## config.mk

```make
export PLATFORM = ihp-sg13g2
export DESIGN_NAME = wave_decimator
export DESIGN_NICKNAME = d
export VERILOG_FILES = /design/src/rtl/wave_decimator_pkg.sv /design/src/rtl/wave_decimator_group_reduce.sv /design/src/rtl/wave_decimator.sv
export SDC_FILE = /design/constraint.sdc
export NUM_CORES = 1
export LEC_CHECK = 0
export BUFFER_PORTS_ARGS = -buffer_cell sg13g2_buf_2
export CORE_ASPECT_RATIO = 0.5
export CORE_MARGIN = 18
export CORE_UTILIZATION = 40
export CTS_BUF_LIST = sg13g2_buf_8
export CTS_CLUSTER_DIAMETER = 120
export CTS_CLUSTER_SIZE = 4
export DETAILED_ROUTE_END_ITERATION = 7
export SKIP_LAST_GASP = 1
export SLEW_MARGIN = 10
export SYNTH_ARGS = -nofsm -noshare
export SYNTH_HDL_FRONTEND = slang
export SYNTH_SLANG_ARGS = --single-unit
```

## constraint.sdc

```tcl
create_clock -name i_clk -period 2.1 [get_ports i_clk]
set_input_delay 0.42 -clock i_clk [delete_from_list [all_inputs] [get_ports i_clk]]
set_output_delay 0.42 -clock i_clk [all_outputs]
set_load 0.01 [all_outputs]
```

## src/rtl/wave_decimator_pkg.sv

```systemverilog
// ============================================================================
//  Module : wave_decimator_pkg
//  Brief  : Shared state codes, AD mid-scale and width defaults for the
//           wave decimator, the AD wrapper and the command processor.
//  Rev    : 1.0
// ============================================================================
`default_nettype none

package wave_decimator_pkg;

    localparam int          DW_DEF     = 8;
    localparam int          RATE_W_DEF = 3;
    localparam int          CNT_W_DEF  = 16;
    localparam logic [7:0]  AD_MID     = 8'd128;

    typedef enum logic [1:0] {
        ST_IDLE = 2'd0,
        ST_ACQ  = 2'd1,
        ST_DONE = 2'd2
    } state_t;

    // Distance of an offset-binary sample from mid-scale; 128 still fits in 8 bits.
    function automatic logic [DW_DEF-1:0] abs_dev(input logic [DW_DEF-1:0] x);
        return (x >= AD_MID) ? (x - AD_MID) : (AD_MID - x);
    endfunction

endpackage

`default_nettype wire

```

## src/rtl/wave_decimator_group_reduce.sv

```systemverilog
// ============================================================================
//  Module : wave_decimator_group_reduce
//  Brief  : Reduces a group of AD samples to one value: truncating mean, or
//           the largest-excursion sample when PEAK_DETECT_EN is defined.
//  Rev    : 1.0
// ============================================================================
`default_nettype none

module wave_decimator_group_reduce
    import wave_decimator_pkg::*;
#(
    parameter int DW     = DW_DEF,
    parameter int RATE_W = RATE_W_DEF
) (
    input  logic              i_clk,
    input  logic              i_rst_n,
    input  logic              i_clear,
    input  logic              i_accept,
    input  logic              i_last,
    input  logic [RATE_W-1:0] i_rate,
    input  logic [DW-1:0]     i_sample,
    output logic [DW-1:0]     o_result
);

    // o_result already includes i_sample, so the closing sample is reduced in the
    // same cycle it is accepted and the state can restart empty for the next group.
`ifdef PEAK_DETECT_EN
    logic [DW-1:0] peak_q, peak_d;
    logic          have_q, have_d;
    logic          take;
    logic [RATE_W-1:0] unused_rate;

    assign unused_rate = i_rate;

    always_comb begin
        peak_d   = peak_q;
        have_d   = have_q;
        // Strictly greater: on a tie the earlier sample is kept.
        take     = !have_q || (abs_dev(DW_DEF'(i_sample)) > abs_dev(DW_DEF'(peak_q)));
        o_result = take ? i_sample : peak_q;
        if (i_clear) begin
            have_d = 1'b0;
        end else if (i_accept) begin
            have_d = !i_last;
            peak_d = o_result;
        end
    end

    always_ff @(posedge i_clk or negedge i_rst_n) begin
        if (!i_rst_n) begin
            peak_q <= '0;
            have_q <= 1'b0;
        end else begin
            peak_q <= peak_d;
            have_q <= have_d;
        end
    end
`else
    localparam int ACC_W = DW + (1 << RATE_W) - 1;

    logic [ACC_W-1:0] acc_q, acc_d;
    logic [ACC_W-1:0] sum_next;
    logic [ACC_W-1:0] shifted;

    always_comb begin
        acc_d    = acc_q;
        sum_next = acc_q + ACC_W'(i_sample);
        shifted  = sum_next >> i_rate;
        o_result = shifted[DW-1:0];
        if (i_clear) begin
            acc_d = '0;
        end else if (i_accept) begin
            acc_d = i_last ? '0 : sum_next;
        end
    end

    always_ff @(posedge i_clk or negedge i_rst_n) begin
        if (!i_rst_n) begin
            acc_q <= '0;
        end else begin
            acc_q <= acc_d;
        end
    end
`endif

endmodule

`default_nettype wire

```

## src/rtl/wave_decimator.sv

```systemverilog
// ============================================================================
//  Module : wave_decimator
//  Brief  : Decimates AD samples by 2^rate into i_count output samples per
//           acquisition. Define PEAK_DETECT_EN for peak instead of mean.
//  Rev    : 1.0
// ============================================================================
`default_nettype none

module wave_decimator
    import wave_decimator_pkg::*;
#(
    parameter int DW     = DW_DEF,
    parameter int RATE_W = RATE_W_DEF,
    parameter int CNT_W  = CNT_W_DEF
) (
    input  logic              i_clk,
    input  logic              i_rst_n,
    input  logic              i_start,
    input  logic [RATE_W-1:0] i_rate,
    input  logic [CNT_W-1:0]  i_count,
    input  logic [DW-1:0]     i_ad_data,
    input  logic              i_ad_valid,
    input  logic              i_full,
    output logic [DW-1:0]     o_data,
    output logic              o_valid,
    output logic              o_busy,
    output logic              o_done,
    output logic              o_overflow
);

    localparam int GRP_W = (1 << RATE_W) - 1;

    state_t            state_q, state_d;
    logic [RATE_W-1:0] rate_q, rate_d;
    logic [CNT_W-1:0]  count_q, count_d;
    logic [CNT_W-1:0]  smp_cnt_q, smp_cnt_d;
    logic [GRP_W-1:0]  grp_cnt_q, grp_cnt_d;
    logic [DW-1:0]     data_q, data_d;
    logic              pend_q, pend_d;
    logic              overflow_q, overflow_d;

    logic              start_ok;
    logic              accept;
    logic              close;
    logic [GRP_W-1:0]  grp_mask;
    logic [DW-1:0]     red_result;

    wave_decimator_group_reduce #(
        .DW     (DW),
        .RATE_W (RATE_W)
    ) u_reduce (
        .i_clk    (i_clk),
        .i_rst_n  (i_rst_n),
        .i_clear  (start_ok),
        .i_accept (accept),
        .i_last   (close),
        .i_rate   (rate_q),
        .i_sample (i_ad_data),
        .o_result (red_result)
    );

    always_comb begin
        state_d    = state_q;
        rate_d     = rate_q;
        count_d    = count_q;
        smp_cnt_d  = smp_cnt_q;
        grp_cnt_d  = grp_cnt_q;
        data_d     = data_q;
        overflow_d = overflow_q;

        start_ok = (state_q == ST_IDLE) && i_start;
        grp_mask = GRP_W'((1 << rate_q) - 1);
        // Once every group of the acquisition has closed, further samples are ignored.
        accept   = (state_q == ST_ACQ) && i_ad_valid && (smp_cnt_q != count_q);
        close    = accept && (grp_cnt_q == grp_mask);
        pend_d   = close;

        if (accept) begin
            grp_cnt_d = close ? '0 : grp_cnt_q + GRP_W'(1);
        end
        if (close) begin
            data_d    = red_result;
            smp_cnt_d = smp_cnt_q + CNT_W'(1);
        end
        if (pend_q && i_full) begin
            overflow_d = 1'b1;
        end

        unique case (state_q)
            ST_IDLE: begin
                if (i_start) begin
                    rate_d     = i_rate;
                    count_d    = i_count;
                    smp_cnt_d  = '0;
                    grp_cnt_d  = '0;
                    overflow_d = 1'b0;
                    state_d    = (i_count == '0) ? ST_DONE : ST_ACQ;
                end
            end
            ST_ACQ: begin
                // Leave only after the final sample has been presented downstream.
                if (pend_q && (smp_cnt_q == count_q)) begin
                    state_d = ST_DONE;
                end
            end
            ST_DONE: begin
                state_d = ST_IDLE;
            end
            default: begin
                state_d = ST_IDLE;
            end
        endcase
    end

    always_ff @(posedge i_clk or negedge i_rst_n) begin
        if (!i_rst_n) begin
            state_q    <= ST_IDLE;
            rate_q     <= '0;
            count_q    <= '0;
            smp_cnt_q  <= '0;
            grp_cnt_q  <= '0;
            data_q     <= '0;
            pend_q     <= 1'b0;
            overflow_q <= 1'b0;
        end else begin
            state_q    <= state_d;
            rate_q     <= rate_d;
            count_q    <= count_d;
            smp_cnt_q  <= smp_cnt_d;
            grp_cnt_q  <= grp_cnt_d;
            data_q     <= data_d;
            pend_q     <= pend_d;
            overflow_q <= overflow_d;
        end
    end

    assign o_data     = data_q;
    assign o_valid    = pend_q && !i_full;
    assign o_busy     = (state_q == ST_ACQ);
    assign o_done     = (state_q == ST_DONE);
    assign o_overflow = overflow_q;

endmodule

`default_nettype wire

```

**Word-level counts from Yosys, hierarchy flattened**

Cells that the tools add are included.

- Register bits: 69
- Latch bits: 0
- Bits in writable memories: 0
- Bits in read-only memories: 0
- Output and inout port bits: 12
- Memories: 0

- Add/subtract/negate cells: 4
- Multiply operators: 0
- Div/mod/pow operators: 0
- $lt $le $gt $ge: 0
- Equality and inequality tests: 7
- Shift-type cells: 2
- Multiplexer cells: 17
- Bitwise operators: 0
- Reduce and logical (&&, ||, !) cells: 13

Operator list:

| cell | number |
|---|---|
| 2-to-1 mux 16 bit | 3 |
| 2-to-1 mux 15 bit | 3 |
| 2-to-1 mux 7 bit | 4 |
| adder 16 x 1 -> 16 bit (second input constant) | 1 |
| equality test 16 bit | 1 |
| zero test 16 bit | 1 |
| inequality test 16 bit | 1 |
| adder 15 x 8 -> 15 bit | 1 |
| >> shifter 15 x 3 -> 8 bit | 1 |
| adder 7 x 1 -> 7 bit (second input constant) | 1 |
| equality test 7 bit | 1 |
| logical AND 1 bit | 7 |
| << shifter 1 x 3 -> 7 bit (first input constant) | 1 |
| subtractor 7 x 2 -> 7 bit (second input constant) | 1 |
| 2-to-1 mux 2 bit | 3 |
| one-hot mux 2 bit (2 select lines) | 1 |
| AND reduction 2 bit | 2 |
| 2-to-1 mux 1 bit | 3 |
| equality test 2 x 1 -> 1 bit (second input constant) | 1 |
| equality test 2 bit (second input constant) | 1 |
| zero test 2 bit | 1 |
| inequality test 2 x 1 -> 1 bit (second input constant) | 1 |
| inequality test 2 bit (second input constant) | 1 |
| nonzero test 2 bit | 1 |
| zero test 1 bit | 1 |

**Logic depth before layout (Yosys ltp)**

Gate-level depths: netlist (run 1).

- Depth in word-level cells: 8
- Gate-level depth with buffers: 13
- Depth with buffers taken out: 10

**Modules after synthesis**

A second synthesis (run 1) with hierarchy kept.

- Cell total of the unflattened synthesis: 571
- Area total of the unflattened synthesis: 8,608.7 um2

Modules (own cells, without submodules):

| module | instances | cells an instance | area each (um2) |
|---|---|---|---|
| wave_decimator | 1 | 263 | 4,953.3 |
| wave_decimator_group_reduce | 1 | 308 | 3,655.4 |

**Worst setup path before layout (run 1)**

OpenSTA, ideal clock, no wires.

- Path type: input -> register
- Start point: input port i_ad_data[0]
- End point: register data_q[3] (netlist: o_data[3])
- Library setup time: 118 ps
- Arrival: 1,847 ps
- Data required time: 1,982 ps
- Setup slack: 135 ps
- Stages on the path: 12
- Buffers on the path: 3
- Path through: buf_8 > a21o_1 > a221oi_1 > o21ai_1 > o21ai_1 > buf_4 > a221oi_1 > buf_4 > xnor2_1 > a221oi_1 > mux4_1 > mux2_1

- Cells in the longest elaborated chain, start to end: 2

RTL lines:

| what | line | text |
|---|---|---|
| start, declared | wave_decimator.sv:21 | `input logic [DW-1:0] i_ad_data,` |
| adder 15 x 8 -> 15 bit | wave_decimator_group_reduce.sv:67 | `sum_next = acc_q + ACC_W'(i_sample);` |
| >> shifter 15 x 3 -> 8 bit | wave_decimator_group_reduce.sv:68 | `shifted = sum_next >> i_rate;` |
| end signal, assigned | wave_decimator.sv:131 | `data_q <= data_d;` |
| end, declared | wave_decimator.sv:38 | `logic [DW-1:0] data_q, data_d;` |

No other way between the ends.
A chain may end at the register's enable or synchronous reset.

**Worst setup path after layout (run 1)**

- Start point: register u_reduce.acc_q[0]
- End point: register data_q[4] (netlist: o_data[4])

- Cells in the longest elaborated chain, start to end: 2

RTL lines:

| what | line | text |
|---|---|---|
| start, declared | wave_decimator_group_reduce.sv:61 | `logic [ACC_W-1:0] acc_q, acc_d;` |
| start signal, assigned | wave_decimator_group_reduce.sv:79 | `acc_q <= '0;` |
| start signal, assigned | wave_decimator_group_reduce.sv:81 | `acc_q <= acc_d;` |
| adder 15 x 8 -> 15 bit | wave_decimator_group_reduce.sv:67 |  |
| >> shifter 15 x 3 -> 8 bit | wave_decimator_group_reduce.sv:68 |  |

No other way between the ends.

==> results.md, run 1 <==
* Status: finished with violations
* Failing checks: fanout limit
* Placed inst area at 9110 sq um
* Mux contribution to synthesized area at 0.0763
* Setup TNS at 0 ns
* Metal2 WL at 8.37 mm
* Final Hold Fails at 0
* Worst VDD drop at 10900 uV
* Minimum clock period after layout at 1.92 ns
* Leak Pwr at 793 nW
* Max_cap viols at 0
* # nets final at 678
* RSZ-0062 raised after global routing: false
* Area share of and/or/nand/nor cells after synthesis at 0.206
* First-pass GRT wire length at 26.6 mm
* R2r endpoint: o_data[4]
* Post-Syn Area per Cell at 15.7 sq um
* Final Skew at 0.00609 ns
* Count leader, synth: dfrbpq_1
* Area contributors post-synth: dfrbpq_1 38%, xor2_1 5.8%, mux2_1 5.5%
* Main flop type after synthesis: dfrbpq_1
* Crit end category: register
* Initial DRT Pass Iterations at 4
* Worst-Margin Slew at 0.321 ns
* Routed wl Metal3 at 7.76 mm
* Count of final setup violators at 0
* Final period utilization at 0.916
* Worst R2R Path Depth at 10
* CP required at 2.21 ns
* All-Layer GR Usage at 0.0648
* Ant diodes at 0
* Post-synth top area cell: dfrbpq_1
* H-tree levels at 4
* Pwr dens at 601 nW/um^2
* Core Rows at 27
* Metal4 wire length at 403 um
* Delay-heaviest family, CP: compound AO/OA/AOI/OAI gates
* Final instance area at 9570 sq um
* Hold Path Stages at 1
* Die W at 247 um
* F_max at 0.520 GHz
* Yosys warns at 1
* Synthesized net count at 600
* # fillers at 1321
* CTS tree: built
* XOR/XNOR share of the synthesized area at 0.0974
* Worst-skew pair later-pin latency at 0.23 ns
* Grt ovf at 0
* Max-fanout violation count at 1
* Register area share after synthesis at 0.378
* Synth-to-layout area growth at 7.00%
* 1st-iter DRT viols at 289
* Core footprint at 21600 sq um
* Clock root buffer: buf_8
* Critical Path Start Type: register
* Clk sinks at 69
* Die H at 142 um
* Port-buffer cells at 43
* Synthesized area at 8940 sq um
* Synth Register Bits at 69
* Hold crit path type: register to register
* Post-cts sizing count at 0
* Register clock-pin slew on the reported worst setup and hold paths at 0.03 ns
* Hold path startpoint: state_q[1]
* Post-CTS Setup Repair Bufs at 0
* Routed len/inst at 25.2 um
* Hold WS at 0.279 ns
* Post-synthesis compound-gate area fraction at 0.137
* Worst R2R Setup Slack at 0.18 ns
* Cts hold-fix bufs at 0
* Max Buffers Root-to-Sink at 2
* Starting Density at 0.415
* Largest net degree at the start of global routing at 17
* Critical path buffers and inverters at 1
* DR vias/cell at 6.38
* Max transition margin at 0.872
* Worst Hold Path EP: state_q[1]
* Gp weighted congestion at 0.476
* Post-synthesis cell count at 568
* # IOs at 44
* Crit-path slowest cell: dfrbpq_1
* Setup CP Type: register to register
* Most frequent CP cell: a221oi_1
* DRT antenna net count at 0
* N_taps at 0
* Crit-path cells: a21o_1, a221oi_1, buf_1, or2_2, a221oi_1, o21ai_1, xnor2_1, a221oi_1, mux4_1, mux2_1
* Vias in the first global route at 4376
* DR vias at 4178
* Top cells by count, synth: 69 x dfrbpq_1, 60 x nor2_1, 45 x o21ai_1, 39 x nand2_1, 36 x xor2_1
* Slew Viols, Final at 0
* Largest family of logic cells by synthesized area: simple AND/OR/NAND/NOR gates
* CP arrival at 2.04 ns
* Crit Reg-Reg Startpoint: u_reduce.acc_q[0]
* Fraction of layout cells with a size suffix above 1 at 0.131
* Area share of the largest cell type after synthesis at 0.378
* Post-DP HPWL at 13.0 mm
* Routed Wire Length at 16.5 mm
* Utilization after layout at 0.444
* CP max FO at 8
* Cts bufs inserted at 17
* Crit path largest cell delay at 0.25 ns
* Initial antenna violation count at 0
* Remaining DRCs at 0
* Die area at 35100 sq um
* Distinct cells, synth at 40
report_power, final:
group	internal, mW	switching [mW]
clock	0.604	0.401
sequential	2.33	0.284
combinational	1.02	1.10
kinds of logic (layout without fill, tap and decap cells):
| group | count (synthesis) | count (layout) |
|---|---|---|
| simple gates | 208 | 208 |
| compound gates | 115 | 115 |
| mux | 33 | 33 |
| flops | 69 | 69 |
| xor+xnor | 60 | 60 |
| buf+inv | 83 | 170 |
area by class of cell:
type,count,area [sq um],share of cell area
Multi-Input combinational cell,416,4620,0.483
Sequential cell,69,3380,0.353
Timing Repair Buffer,113,934,0.0977
Clock buffer,17,401,0.0419
Inverter,29,172,0.0180
Clock inverter,11,59.9,0.00626
worst max-delay path by stage:
stage / start / end / depth (start not counted)
after floorplan: i_ad_data[0] / o_data[3] / 12
after global placement: i_ad_data[3] / o_data[4] / 11
after detailed placement: i_ad_data[3] / o_data[4] / 11
after CTS: u_reduce.acc_q[0] / o_data[4] / 10
after global routing: rate_q[1] / u_reduce.acc_q[0] / 11
final: u_reduce.acc_q[0] / o_data[4] / 10
sequential cells by signal (all words and copies together) (netlist names):
signal / count
count_q: 16
grp_cnt_q: 7
o_data: 8
o_overflow: 1
pend_q: 1
rate_q: 3
smp_cnt_q: 16
state_q: 2
u_reduce.acc_q: 15
layer usage:
layer	GRT usage	share of wire
Metal5	0	0
Metal4	0	0.024
Metal3	0.111	0.47
Metal2	0.153	0.51
worst reg2reg max path, delay by kind of cell, from the launching register on:
family	cells	stage delay [ns]
AO/OA/AOI/OAI	5	0.82
multiplexers	2	0.33
flip-flops	1	0.25
AND/OR/NAND/NOR	1	0.18
XOR/XNOR	1	0.12
buffers and inverters	1	0.11
through the flow:
step                      setup slack (ns)  instances  power (mW)
after floorplan                      0.135        568        4.39
after global placement              0.0201        627        4.70
after detailed placement           -0.0205        627        4.75
after CTS                            0.192        655        5.76
after global routing               0.00464        655        6.11
final                                0.175        655        5.75
cell usage in the layout, fill, tap and decap left out, types with 3 or more instances in the layout:
cell type | Yosys | routed
a21o_1 | 14 | 14
a21oi_1 | 24 | 24
a221oi_1 | 20 | 20
a22oi_1 | 12 | 12
and2_1 | 10 | 10
and3_1 | 4 | 4
buf_1 | 23 | 61
buf_2 | 6 | 50
buf_8 | 17 | 18
dfrbpq_1 | 69 | 69
inv_1 | 25 | 36
mux2_1 | 27 | 27
mux4_1 | 4 | 4
nand2_1 | 39 | 39
nand2_2 | 3 | 3
nand2b_1 | 8 | 8
nand3_1 | 17 | 17
nand4_1 | 11 | 11
nor2_1 | 60 | 60
nor2b_1 | 4 | 4
nor3_1 | 11 | 11
nor4_1 | 17 | 17
o21ai_1 | 45 | 45
or2_1 | 11 | 11
or2_2 | 3 | 3
xnor2_1 | 24 | 24
xor2_1 | 36 | 36
Note: power is estimated with default switching activity, not from simulation.
==> run 2, diff against run 1 <==
--- a/config.mk
+++ b/config.mk
@@ -6,6 +6,8 @@
 export NUM_CORES = 1
 export LEC_CHECK = 0
 export BUFFER_PORTS_ARGS = -buffer_cell sg13g2_buf_2
+export CELL_PAD_IN_SITES_DETAIL_PLACEMENT = 1
+export CELL_PAD_IN_SITES_GLOBAL_PLACEMENT = 1
 export CORE_ASPECT_RATIO = 0.5
 export CORE_MARGIN = 18
 export CORE_UTILIZATION = 40
@@ -13,6 +15,7 @@
 export CTS_CLUSTER_DIAMETER = 120
 export CTS_CLUSTER_SIZE = 4
 export DETAILED_ROUTE_END_ITERATION = 7
+export PLACE_DENSITY_LB_ADDON = 0.1
 export SKIP_LAST_GASP = 1
 export SLEW_MARGIN = 10
 export SYNTH_ARGS = -nofsm -noshare
==> run 2 against run 1 <==
The run still ends with fanout limit unresolved. Die area did not move. Final cell count rose by 2.7%. Global-route usage increased by 0.60 points. Largest cell class unchanged. Clock skew up 0.0024 ns. Worst hold slack worse by 0.0049 ns. Combinational power grew 4%. Non-clock buffer count grew 18. Sequential power hardly changed. Cell area is 1.3% higher.
==> results.md, run 2 (synthesized netlist as in run 1, its figures left out) <==
* Worst-Margin Slew at 0.427 ns (was 0.321 ns)
* Clk network pwr share at 0.176 (was 0.175)
* All-Layer GR Usage at 0.0708 (was 0.0648)
* DR vias/cell at 6.14 (was 6.38)
* Most frequent cells in the layout: 74 x buf_1, 68 x dfrbpq_1, 60 x nor2_1, 57 x buf_2, 45 x o21ai_1 (was 69 x dfrbpq_1, 61 x buf_1, 60 x nor2_1, 50 x buf_2, 45 x o21ai_1)
* Metal2 WL at 9.79 mm (was 8.37 mm)
* Max_cap viols at 0 (unchanged)
* DRT antenna net count at 0 (unchanged)
* Grt ovf at 0 (unchanged)
* Pint at 3.99 mW (was 3.96 mW)
* Crit-path slowest cell: or3_2 (was dfrbpq_1)
* Worst slack, placed at -0.117 ns (was -0.0205 ns)
* Final Skew at 0.00852 ns (was 0.00609 ns)
* # IOs at 44 (unchanged)
* Metal4 wire length at 175 um (was 403 um)
* Comb pwr share at 0.377 (was 0.370)
* Ant diodes at 0 (unchanged)
* Slew Viols, Final at 0 (unchanged)
* Register share of total power at 0.447 (was 0.456)
* Die W at 247 um (unchanged)
* Crit end category: register (unchanged)
* Failing checks: fanout limit (unchanged)
* Setup ws final at 0.151 ns (was 0.175 ns)
* Leak Pwr at 726 nW (was 793 nW)
* Core footprint at 21600 sq um (unchanged)
* Routed Wire Length at 18.2 mm (was 16.5 mm)
* Routed wl Metal3 at 8.24 mm (was 7.76 mm)
* Crit path largest cell delay at 0.21 ns (was 0.25 ns)
* # fillers at 1519 (was 1321)
* Status: finished with violations (unchanged)
* # nets final at 696 (was 678)
* Setup CP Type: input pin to register (was register to register)
* Core Rows at 27 (unchanged)
* Post-DP HPWL at 14.1 mm (was 13.0 mm)
* DR vias at 4133 (was 4178)
* Top Layer Used: Metal4 (unchanged)
* WP depth at 12 (was 10)
* Starting Density at 0.415 (unchanged)
* Die H at 142 um (unchanged)
* Commonest non-fill, non-tap cell in the layout: buf_1 (was dfrbpq_1)
* Gp weighted congestion at 0.457 (was 0.476)
* First-pass GRT wire length at 29.1 mm (was 26.6 mm)
* 1st-iter DRT viols at 190 (was 289)
* Initial antenna violation count at 0 (unchanged)
* Minimum clock period after layout at 1.95 ns (was 1.92 ns)
* Worst R2R Path Depth at 11 (was 10)
* CP max FO at 5 (was 8)
* Crit-path cells: buf_2, buf_1, and2_1, a221oi_1, o21ai_1, a22oi_1, buf_1, mux2_2, or3_2, a21o_1, mux2_1, mux2_1 (was a21o_1, a221oi_1, buf_1, or2_2, a221oi_1, o21ai_1, xnor2_1, a221oi_1, mux4_1, mux2_1)
* Hold path startpoint: state_q[1] (unchanged)
* Placed inst area at 9200 sq um (was 9110 sq um)
* Max-fanout violation count at 1 (unchanged)
* Remaining DRCs at 0 (unchanged)
* Fraction of layout cells with a size suffix above 1 at 0.137 (was 0.131)
* Final Hold Fails at 0 (unchanged)
* Clock root buffer: buf_8 (unchanged)
* Max Buffers Root-to-Sink at 2 (unchanged)
* Port-buffer cells at 43 (unchanged)
* Critical Path Start Type: input pin (was register)
* Count of final setup violators at 0 (unchanged)
* Final instance area at 9690 sq um (was 9570 sq um)
* Total Power at 5.83 mW (was 5.75 mW)
* Initial DRT Pass Iterations at 4 (unchanged)
* Worst Hold Path EP: state_q[1] (unchanged)
* Crit Reg-Reg Startpoint: u_reduce.acc_q[1] (was u_reduce.acc_q[0])
* Cts bufs inserted at 17 (unchanged)
* Worst-skew pair later-pin latency at 0.23 ns (about the same)
* Worst R2R Setup Slack at 0.16 ns (was 0.18 ns)
* Switching Share at 0.315 (was 0.311)
* R2r endpoint: o_data[1] (was o_data[4])
* Clk sinks at 69 (unchanged)
* Largest regs: count_q x16, smp_cnt_q x16, u_reduce.acc_q x15 (unchanged)
* CP arrival at 2.06 ns (was 2.04 ns)
* Net Switching at 1.84 mW (was 1.79 mW)
* Hold crit path type: register to register (unchanged)
* Delay-heaviest family, CP: compound AO/OA/AOI/OAI gates (unchanged)
* Vias in the first global route at 4509 (was 4376)
* Die area at 35100 sq um (unchanged)
* N_taps at 0 (unchanged)
* Worst VDD drop at 9460 uV (was 10900 uV)
* CTS tree: built (unchanged)
* CP required at 2.21 ns (about the same)
* Register clock-pin slew on the reported worst setup and hold paths at 0.03 ns (about the same)
* Hold Path Stages at 1 (unchanged)
* Max transition margin at 0.830 (was 0.872)
* Synth-to-layout area growth at 8.36% (was 7.00%)
* H-tree levels at 4 (unchanged)
* Critical path buffers and inverters at 3 (was 1)
* Routed len/inst at 27.0 um (was 25.2 um)
* F_max at 0.513 GHz (was 0.520 GHz)
* Pwr dens at 602 nW/um^2 (was 601 nW/um^2)
* Largest net degree at the start of global routing at 17 (unchanged)
* Final period utilization at 0.928 (was 0.916)
-- run 2: how the worst max path moves through the flow --
stage	start	slack [ns]	endpoint
after CTS	i_ad_data[0]	0.12	o_data[1]
after detailed placement	i_ad_data[0]	-0.12	o_data[1]
after global placement	i_ad_data[0]	-0.11	o_data[1]
after global routing	u_reduce.acc_q[0]	-0.01	o_data[6]
final	i_ad_data[0]	0.15	o_data[1]
after floorplan	i_ad_data[0]	0.14	o_data[3]
-- run 2: routing by layer --
layer   track usage  up-vias
Metal5            0        -
Metal4            0        0
Metal3        0.114       40
Metal2        0.177     1870
Metal1            -     2223
-- run 2: timing repair --
item | in CTS | in global routing
setup buffers | 0 | 3
hold buffers | 0 | 0
setup endpoints to repair | 0 | 8
resized for setup | 0 | 3
-- run 2: power groups by stage --
stage	clock network, mW	logic [mW]	registers [mW]
floorplan	0	1.90	2.49
global placement	0	2.17	2.62
detailed placement	0	2.20	2.62
CTS	1.05	2.21	2.61
global route	1.11	2.48	2.66
finish	1.02	2.20	2.61
-- run 2: layout make-up --
| type | count | area [sq um] | area share |
|---|---|---|---|
| Multi-Input combinational cell | 416 | 4620 | 0.477 |
| Clock buffer | 17 | 401 | 0.0414 |
| Timing Repair Buffer | 131 | 1050 | 0.109 |
| Inverter | 29 | 172 | 0.0178 |
| Sequential cell | 69 | 3380 | 0.349 |
| Clock inverter | 11 | 59.9 | 0.00618 |
-- run 2: metrics by stage --
stage / utilization / instances / setup TNS [ns] / hold WS, ns
finish: 0.449 / 673 / 0 / 0.274
detailed placement: 0.427 / 642 / -0.604 / 0.274
floorplan: - / 568 / 0 / 0.254
global placement: 0.427 / 642 / -0.566 / 0.271
global route: 0.449 / 673 / -0.0250 / 0.290
CTS: 0.448 / 670 / 0 / 0.282
==> run 3, diff against run 2 <==
--- a/config.mk
+++ b/config.mk
@@ -5,7 +5,7 @@
 export SDC_FILE = /design/constraint.sdc
 export NUM_CORES = 1
 export LEC_CHECK = 0
-export BUFFER_PORTS_ARGS = -buffer_cell sg13g2_buf_2
+export BUFFER_PORTS_ARGS = -buffer_cell sg13g2_buf_4
 export CELL_PAD_IN_SITES_DETAIL_PLACEMENT = 1
 export CELL_PAD_IN_SITES_GLOBAL_PLACEMENT = 1
 export CORE_ASPECT_RATIO = 0.5
==> run 3 against run 2 <==
The run still ends with fanout limit unresolved. Worst hold slack better by 0.0093 ns. Global-route usage increased by 0.20 points. Final cell count is 0.89% lower. Die area stayed put. Flip-flop and latch count did not move. Via count grew 1.3%. Cell area increased by 2.0%. Critical path depth unchanged. Clock-buffer cell count did not move. Maximum frequency up 0.80%. Critical path type is now register to register.
==> results.md, run 3 (synthesized netlist as in run 1, its figures left out) <==
* Minimum clock period after layout at 1.93 ns (was 1.95 ns)
* Die W at 247 um (unchanged)
* Cts bufs inserted at 17 (unchanged)
* Max-fanout violation count at 1 (unchanged)
* Leak Pwr at 720 nW (was 726 nW)
* DR vias at 4186 (was 4133)
* Setup CP Type: register to register (was input pin to register)
* Core footprint at 21600 sq um (unchanged)
* Max Buffers Root-to-Sink at 2 (unchanged)
* 1st-iter DRT viols at 234 (was 190)
* Hold crit path type: register to register (unchanged)
* Gp weighted congestion at 0.455 (was 0.457)
* Post-DP HPWL at 14.3 mm (was 14.1 mm)
* Worst-Margin Slew at 0.343 ns (was 0.427 ns)
* Clock root buffer: buf_8 (unchanged)
* Placed Cells at 638 (was 642)
* DR vias/cell at 6.28 (was 6.14)
* Pwr dens at 595 nW/um^2 (was 602 nW/um^2)
* Area of the multi-input gates at 4620 sq um (unchanged)
* Register clock-pin slew on the reported worst setup and hold paths at 0.03 ns (about the same)
* Storage cell area at 3380 sq um (about the same)
* First-pass GRT wire length at 29.7 mm (was 29.1 mm)
* Commonest non-fill, non-tap cell in the layout: buf_1 (unchanged)
* Initial antenna violation count at 0 (unchanged)
* Routed Wire Length at 18.6 mm (was 18.2 mm)
* Critical Path Start Type: register (was input pin)
* Setup TNS at 0 ns (unchanged)
* Crit path launch: u_reduce.acc_q[3] (was i_ad_data[0])
* Routed len/inst at 27.9 um (was 27.0 um)
* Final period utilization at 0.921 (was 0.928)
* Worst R2R Setup Slack at 0.17 ns (was 0.16 ns)
* H-tree levels at 4 (unchanged)
* Failing checks: fanout limit (unchanged)
* Worst VDD drop at 8910 uV (was 9460 uV)
* Non-Filler Instances at 667 (was 673)
* Initial DRT Pass Iterations at 4 (unchanged)
* Remaining DRCs at 0 (unchanged)
* CP required at 2.20 ns (was 2.21 ns)
* Synth-to-layout area growth at 10.5% (was 8.36%)
* F_max at 0.517 GHz (was 0.513 GHz)
* All-Layer GR Usage at 0.0727 (was 0.0708)
* CTS tree: built (unchanged)
* N_taps at 0 (unchanged)
* Core Rows at 27 (unchanged)
* Die H at 142 um (unchanged)
* Last element of the critical path: o_data[7] (was o_data[1])
* Worst-skew pair later-pin latency at 0.23 ns (about the same)
* Worst R2R Path Depth at 12 (was 11)
* Status: finished with violations (unchanged)
* # nets final at 690 (was 696)
* Largest regs: count_q x16, smp_cnt_q x16, u_reduce.acc_q x15 (unchanged)
* RSZ-0062 raised after global routing: false
* Die area at 35100 sq um (unchanged)
* R2r endpoint: o_data[7] (was o_data[1])
* Port-buffer cells at 43 (unchanged)
* Slew Viols, Final at 0 (unchanged)
* Vias in the first global route at 4599 (was 4509)
* CP arrival at 2.03 ns (was 2.06 ns)
* Count of final setup violators at 0 (unchanged)
* Cts hold-fix bufs at 0 (unchanged)
* # fillers at 1518 (was 1519)
* Final Skew at 0.00599 ns (was 0.00852 ns)
* Crit end category: register (unchanged)
* Final Hold Fails at 0 (unchanged)
* Grt ovf at 0 (unchanged)
* Fraction of layout cells with a size suffix above 1 at 0.129 (was 0.137)
* Crit Reg-Reg Startpoint: u_reduce.acc_q[3] (was u_reduce.acc_q[1])
* Hold Path Stages at 2 (was 1)
* Max transition margin at 0.863 (was 0.830)
* Starting Density at 0.415 (unchanged)
* Clk sinks at 69 (unchanged)
* CP max FO at 8 (was 5)
* Ant diodes at 0 (unchanged)
* Largest net degree at the start of global routing at 17 (unchanged)
* Max_cap viols at 0 (unchanged)
* Most frequent cells in the layout: 73 x buf_1, 69 x dfrbpq_1, 60 x nor2_1, 45 x o21ai_1, 45 x buf_4 (was 74 x buf_1, 68 x dfrbpq_1, 60 x nor2_1, 57 x buf_2, 45 x o21ai_1)
* # IOs at 44 (unchanged)
* DRT antenna net count at 0 (unchanged)
-- run 3: cell types whose count changed in the layout (fill, tap and decap cells not counted), sizes merged --
| cell | delta |
|---|---|
| buf | -6 |
-- run 3: worst min-delay path by stage --
stage                           from    endpoint  slack, ns
after detailed placement  state_q[1]  state_q[1]       0.28
after CTS                 state_q[1]  state_q[1]       0.29
after global routing      o_overflow  o_overflow       0.31
after floorplan           state_q[1]  state_q[1]       0.25
final                     o_overflow  o_overflow       0.28
after global placement    o_overflow  o_overflow       0.28
-- run 3: final cells by class --
type | instances | share of cell area
inverters | 29 | 0.0174
repair buffers | 125 | 0.126
flip-flops and latches | 69 | 0.342
clock inverters | 11 | 0.00606
multi-input cells | 416 | 0.468
clock buffers | 17 | 0.0406
-- run 3: power breakdown --
part           internal, mW  total (mW)  switching, mW
logic                  1.09        2.24           1.16
registers              2.33        2.61          0.275
clock network         0.605        1.03          0.424
total                  4.03        5.88           1.86
-- run 3: repair_timing --
item                                    in CTS  in global routing
endpoints found under the setup margin       0                 14
setup buffers                                0                  1
gates resized for setup                      0                  2
-- run 3: critical path, cell delays in order, from the launching register on --
cell and delay [ns]:
dfrbpq_1 0.28, a21o_1 0.15, a221oi_1 0.10, o21ai_1 0.18
buf_2 0.14, nand2_2 0.05, buf_1 0.12, a221oi_1 0.14
buf_2 0.15, mux2_1 0.19, nor4_1 0.15, a21oi_1 0.07
a22oi_1 0.08
-- run 3: per-stage QoR --
stage	area, sq um	setup WS, ns	util	hold WS (ns)	power (mW)
2_1_floorplan	8940	0.135	-	0.254	4.39
3_3_place_gp	9400	-0.0328	0.436	0.280	4.83
3_5_place_dp	9400	-0.0442	0.436	0.280	4.87
4_1_cts	9860	0.175	0.457	0.288	5.92
5_1_grt	9880	0.00103	0.458	0.307	6.29
6_report	9880	0.166	0.458	0.284	5.88
-- run 3: layer usage --
metal,track usage,vias to the layer above,wire length [um]
Metal1,-,2215,-
Metal2,0.178,1934,9870
Metal3,0.120,35,8570
Metal4,0,2,146
Metal5,0,-,0
